<file path="src/rtl/serial_tx_pkg.sv">
// rtl/serial_tx_pkg.sv - shared state encoding, line idle level and parity helper for serial_tx
package serial_tx_pkg;

  typedef enum logic [2:0] {
    IDLE,
    START,
    DATA,
    PARITY,
    STOP
  } state_e;

  localparam logic LINE_IDLE = 1'b1;

  // Words up to 64 bits are zero-extended by the caller; zeros do not change the XOR.
  function automatic logic even_parity(input logic [63:0] word);
    return ^word;
  endfunction

endpackage

</file>
<file path="src/rtl/serial_tx_baud_tick.sv">
// rtl/serial_tx_baud_tick.sv - CLKS_PER_BIT-modulo counter emitting a one-cycle tick at each bit boundary
module baud_tick #(
  parameter int CLKS_PER_BIT = 16
) (
  input  logic clk,
  input  logic clr_n,
  input  logic en,
  output logic tick
);

  localparam int CNT_W = (CLKS_PER_BIT > 1) ? $clog2(CLKS_PER_BIT) : 1;
  localparam logic [CNT_W-1:0] LAST_CNT = CNT_W'(CLKS_PER_BIT - 1);

  logic [CNT_W-1:0] cnt_q;

  assign tick = en && (cnt_q == LAST_CNT);

  always_ff @(posedge clk or negedge clr_n) begin
    if (!clr_n) begin
      cnt_q <= '0;
    end else if (!en) begin
      cnt_q <= '0;
    end else if (tick) begin
      cnt_q <= '0;
    end else begin
      cnt_q <= cnt_q + 1'b1;
    end
  end

endmodule

</file>
<file path="src/rtl/serial_tx.sv">
// rtl/serial_tx.sv - LSB-first start/stop framed serial transmitter with line break override
// Define SERIAL_TX_PARITY_EN to insert an even-parity bit between the data bits and the stop bit.
module serial_tx
  import serial_tx_pkg::*;
#(
  parameter int DATA_W       = 8,
  parameter int CLKS_PER_BIT = 16
) (
  input  logic              clk,
  input  logic              clr_n,
  input  logic [DATA_W-1:0] data_in,
  input  logic              valid,
  output logic              ready,
  input  logic              brk,
  output logic              tx,
  output logic              busy
);

  localparam int BIT_W = (DATA_W > 1) ? $clog2(DATA_W) : 1;
  localparam logic [BIT_W-1:0] LAST_BIT = BIT_W'(DATA_W - 1);

  state_e            state_q;
  logic [DATA_W-1:0] shift_q;
  logic [BIT_W-1:0]  bit_cnt_q;
  logic              tx_q;
  logic              ready_q;
  logic              busy_q;
  logic              tick;
  logic              accept;
  logic              line_d;
`ifdef SERIAL_TX_PARITY_EN
  logic              parity_q;
`endif

  // brk gates ready combinationally so no word slips in on the cycle brk rises.
  assign ready  = ready_q && !brk;
  assign accept = valid && ready;
  assign tx     = tx_q;
  assign busy   = busy_q;

  baud_tick #(
    .CLKS_PER_BIT(CLKS_PER_BIT)
  ) u_baud_tick (
    .clk   (clk),
    .clr_n (clr_n),
    .en    (state_q != IDLE),
    .tick  (tick)
  );

  always_comb begin
    line_d = LINE_IDLE;
    case (state_q)
      START:   line_d = 1'b0;
      DATA:    line_d = shift_q[0];
`ifdef SERIAL_TX_PARITY_EN
      PARITY:  line_d = parity_q;
`endif
      default: line_d = LINE_IDLE;
    endcase
  end

  // tx lags the state by one cycle, so the start bit appears the edge after accept.
  always_ff @(posedge clk or negedge clr_n) begin
    if (!clr_n) begin
      state_q   <= IDLE;
      shift_q   <= '0;
      bit_cnt_q <= '0;
      tx_q      <= LINE_IDLE;
      ready_q   <= 1'b1;
      busy_q    <= 1'b0;
`ifdef SERIAL_TX_PARITY_EN
      parity_q  <= 1'b0;
`endif
    end else begin
      tx_q <= brk ? 1'b0 : line_d;
      case (state_q)
        IDLE: begin
          if (accept) begin
            state_q  <= START;
            shift_q  <= data_in;
            ready_q  <= 1'b0;
            busy_q   <= 1'b1;
`ifdef SERIAL_TX_PARITY_EN
            parity_q <= even_parity(64'(data_in));
`endif
          end
        end
        START: begin
          if (tick) state_q <= DATA;
        end
        DATA: begin
          if (tick) begin
            shift_q <= shift_q >> 1;
            if (bit_cnt_q == LAST_BIT) begin
              bit_cnt_q <= '0;
`ifdef SERIAL_TX_PARITY_EN
              state_q   <= PARITY;
`else
              state_q   <= STOP;
`endif
            end else begin
              bit_cnt_q <= bit_cnt_q + 1'b1;
            end
          end
        end
`ifdef SERIAL_TX_PARITY_EN
        PARITY: begin
          if (tick) state_q <= STOP;
        end
`endif
        STOP: begin
          if (tick) begin
            state_q <= IDLE;
            ready_q <= 1'b1;
            busy_q  <= 1'b0;
          end
        end
        default: state_q <= IDLE;
      endcase
    end
  end

endmodule
</file>
<file path="config.mk">
export PLATFORM = ihp-sg13g2
export DESIGN_NAME = serial_tx
export DESIGN_NICKNAME = d
export VERILOG_FILES = /design/src/rtl/serial_tx_pkg.sv /design/src/rtl/serial_tx_baud_tick.sv /design/src/rtl/serial_tx.sv
export SDC_FILE = /design/constraint.sdc
export NUM_CORES = 1
export LEC_CHECK = 0
export ABC_AREA = 1
export BUFFER_PORTS_ARGS = -buffer_cell sg13g2_buf_2
export CAP_MARGIN = 20
export CORE_MARGIN = 25
export CORE_UTILIZATION = 33
export CTS_CLUSTER_DIAMETER = 100
export DETAILED_ROUTE_END_ITERATION = 12
export PLACE_DENSITY_LB_ADDON = 0.3
export REMOVE_ABC_BUFFERS = 1
export SLEW_MARGIN = 5
export SYNTH_ARGS = -nofsm -noshare
export SYNTH_HDL_FRONTEND = slang
export SYNTH_HIERARCHICAL = 1
export SYNTH_SLANG_ARGS = --single-unit
</file>
<file path="constraint.sdc">
create_clock -name clk -period 2.8 [get_ports clk]
set_input_delay 0.7 -clock clk [delete_from_list [all_inputs] [get_ports clk]]
set_output_delay 0.7 -clock clk [all_outputs]
set_load 0.1 [all_outputs]
</file>
==> flow_summary_export.csv <==
group,metric,value,unit
clock_network,cts.sinks,21,
sta,worst_clock_skew,3.88,ps
hold_path,min_from,"busy",
floorplan,chipWidth,126,um
global_routing,antenna_found_initial,0,
worst_setup_path,worstSetupPathType,"primary input to primary output",
sta,hold_violations,0,
global_routing,global_route.usage.metal3,4.78,%
sta,report.final.setup_viol,0,
clock_network,tritoncts,"built",
route,drt-wirelength-per-cell,19.9,um
hold_path,worstHoldPathType,"register to register",
worst_setup_path,crit_path_start,"brk",
sta,final.hold.worst_slack,289,ps
clock_network,cts_root_buffer,"sg13g2_buf_4",
sta,fin_tns_setup,0,ps
synth,portion_of_the_post_synthesis_area_used_by_sequential_elements,53.7,%
route,avgViaCountPerCell,5.39,
worst_setup_path,startpoint_type,"primary input",
synth,warnings_from_yosys,4,
clock_network,htreeDepth,2,
synth,syn_area,1920,um^2
final_layout,finished_core_util,39.5,%
synth,synthesis.instances,124,
sta,fanout_violations,0,
global_routing,overflow,0,
floorplan,fp.dieArea,15900,um^2
route,wl,2960,um
hold_path,hold-path-cell-count,2,
floorplan,design.core.area,5410,um^2
final_layout,final_net_count,160,
sta,final_cycle_share,64.9,%
global_routing,first_global_vias,872,
sta,worstMarginPinSlew,232,ps
worst_setup_path,timing.critical_path.fanout_max,2,
run,maxCapViolCount,0,
worst_setup_path,rr_worst_depth,9,
floorplan,taps,0,
worst_setup_path,critPathMaxStageDelay,210,ps
place,placement.io_buffers,14,
floorplan,floorplan.initialDensity,35.4,%
sta,drv_slew,0,
hold_path,hold_path_end,"busy",
place,place.gp.congestion,0.462,
clock_network,clock_path_buffers,2,
worst_setup_path,rr_startpoint,"state_q[0]",
worst_setup_path,worst_ep_required_time,2100,ps
pwr,power_per_cell_area,462,nW/um^2
synth,yosys_register_bits,21,
worst_setup_path,signal_arrival_time_at_the_worst_endpoint,1120,ps
final_layout,synthToLayoutAreaGrowth,11.5,%
clock_network,clkLatencyLatePin,190,ps
route,dr.first_iter.drc_count,60,
worst_setup_path,worst_path_max_delay_cell,"sg13g2_buf_2",
sta,maxClockFrequency,550,MHz
worst_setup_path,worst-r2r-setup-slack,1630,ps
route,num_vias,803,
clock_network,cts_inserted_buffers,5,
clock_network,hold_buffers_post_cts,0,
pwr,power_leakage,209,nW
clock_network,clkTransAtPathRegs,40,ps
route,detail_route.first_pass.iterations,4,
final_layout,final.fill_count,365,
sta,layout_min_cycle_time,1820,ps
pwr,fin_total_pwr,0.987,mW
pwr,irDropWorstVdd,4.52,mV
place,placed_cells_incl_taps,141,
global_routing,grt_max_degree,9,
clock_network,post_cts_resized,0,
route,route.detailed.drc,0,
route,drt.antenna.violating_nets,0,
sta,setup_repair_after_global_routing_missed_its_margin,"no",
final_layout,multi_input_combinational_cell_area,762,um^2
floorplan,die_height,126,um
floorplan,number_of_placed_i_o_pins,15,
worst_setup_path,chain_of_cells_forming_the_critical_path,"buf_2 > inv_1 > nand2_1 > inv_1 > buf_2",
final_layout,inserted_diodes,0,
clock_network,cts_setup_buffers,0,
synth,count_of_unique_library_cells_instantiated_by_yosys,20,
global_routing,grt.total_usage,2.87,%
global_routing,grt_first_pass_wirelength,5000,um
place,dp_hpwl,2350,um
sta,worst_slew_margin_rel,90.8,%
synth,mean_instance_size_in_the_synthesized_netlist,15.5,um^2
worst_setup_path,endpoint_kind,"primary output",
global_routing,grt-busiest-layer,"Metal2",
status,run_status,"complete, no violations",
final_layout,ff_latch_area,1030,um^2
global_routing,grt.metal2_usage,6.91,%
final_layout,final_layout_size_suffix_gt1_share,22.1,%
final_layout,final_non_filler_cell_total,149,
floorplan,num_rows,19,
global_routing,use_metal4,0,%
worst_setup_path,r2r-end,"shift_q[6]",
how the worst max path moves through the flow:
| stage | end | depth (start not counted) | slack [ps] |
|---|---|---|---|
| 5_1_grt | ready | 5 | 960 |
| 2_1_floorplan | ready | 3 | 990 |
| 4_1_cts | ready | 5 | 980 |
| 3_3_place_gp | ready | 5 | 990 |
| 6_report | ready | 5 | 980 |
| 3_5_place_dp | ready | 5 | 980 |
state kept, by name, summed over array words and instances (netlist names):
name / flops
bit_cnt_q: 3
busy: 1
ready_q: 1
shift_q: 8
state_q: 3
tx: 1
u_baud_tick/cnt_q: 4
stage by stage:
stage               worst slack, ps  area, um^2
floorplan                       994        1880
CTS                             976        2140
global placement                988        2050
detailed placement              976        2050
global route                    956        2140
finish                          983        2140
cell usage after synthesis (all sizes together):
master	instances	area share (%)
dfrbpq	21	54
a21oi	7	3.9
nand3	6	2.8
xnor2	2	1.5
nor2b	3	1.6
nor2	18	7.4
nand2b	6	2.8
nor3	5	3.1
o21ai	10	4.7
inv	16	4.8
buf	2	1.7
nand2	27	11
a21o	1	0.66
report_power, final:
| part | switching [mW] | internal (mW) |
|---|---|---|
| clock network | 0.0656 | 0.0689 |
| logic | 0.176 | 0.0854 |
| registers | 0.0461 | 0.545 |
| total | 0.288 | 0.699 |
routing by layer:
layer   vias up  routed length (um)
Metal5        -                   0
Metal4        0                  31
Metal3        6                1340
Metal2      344                1590
Metal1      453                   -
cell type report:
class,instances,area share [%]
Clock buffer,5,3.40
Clock inverter,3,0.765
Inverter,16,4.33
Multi-Input combinational cell,85,35.7
Sequential cell,21,48.2
Timing Repair Buffer,19,7.65
cells by family (layout without fill, tap and decap cells):
kind of cell	after synthesis	in the layout	share of synthesized area (%)
AO/OA/AOI/OAI	18	18	9.28
flip-flops	21	21	53.7
XOR/XNOR	2	2	1.52
AND/OR/NAND/NOR	65	65	29.0
buffers and inverters	18	43	6.53
placed cells by master (no fill, tap or decap):
cell type / n
sg13g2_nand2_1: 22
sg13g2_dfrbpq_1: 21
sg13g2_inv_1: 18
sg13g2_nor2_1: 15
sg13g2_buf_2: 14
sg13g2_o21ai_1: 10
sg13g2_nand3_1: 6
sg13g2_nand2b_1: 6
sg13g2_nand2_2: 5
sg13g2_a21oi_1: 5
sg13g2_buf_4: 5
sg13g2_buf_1: 5
sg13g2_nor3_1: 3
sg13g2_nor2_2: 3
sg13g2_nor3_2: 2
sg13g2_a21oi_2: 2
sg13g2_nor2b_1: 2
sg13g2_xnor2_1: 2
sg13g2_inv_4: 1
sg13g2_a21o_1: 1
sg13g2_nor2b_2: 1
critical path: cells and delay by family:
kind | cells | cell delay (ps)
buffers and inverters | 4 | 340
AND/OR/NAND/NOR | 1 | 70
Power figures use the tool's default switching activity.
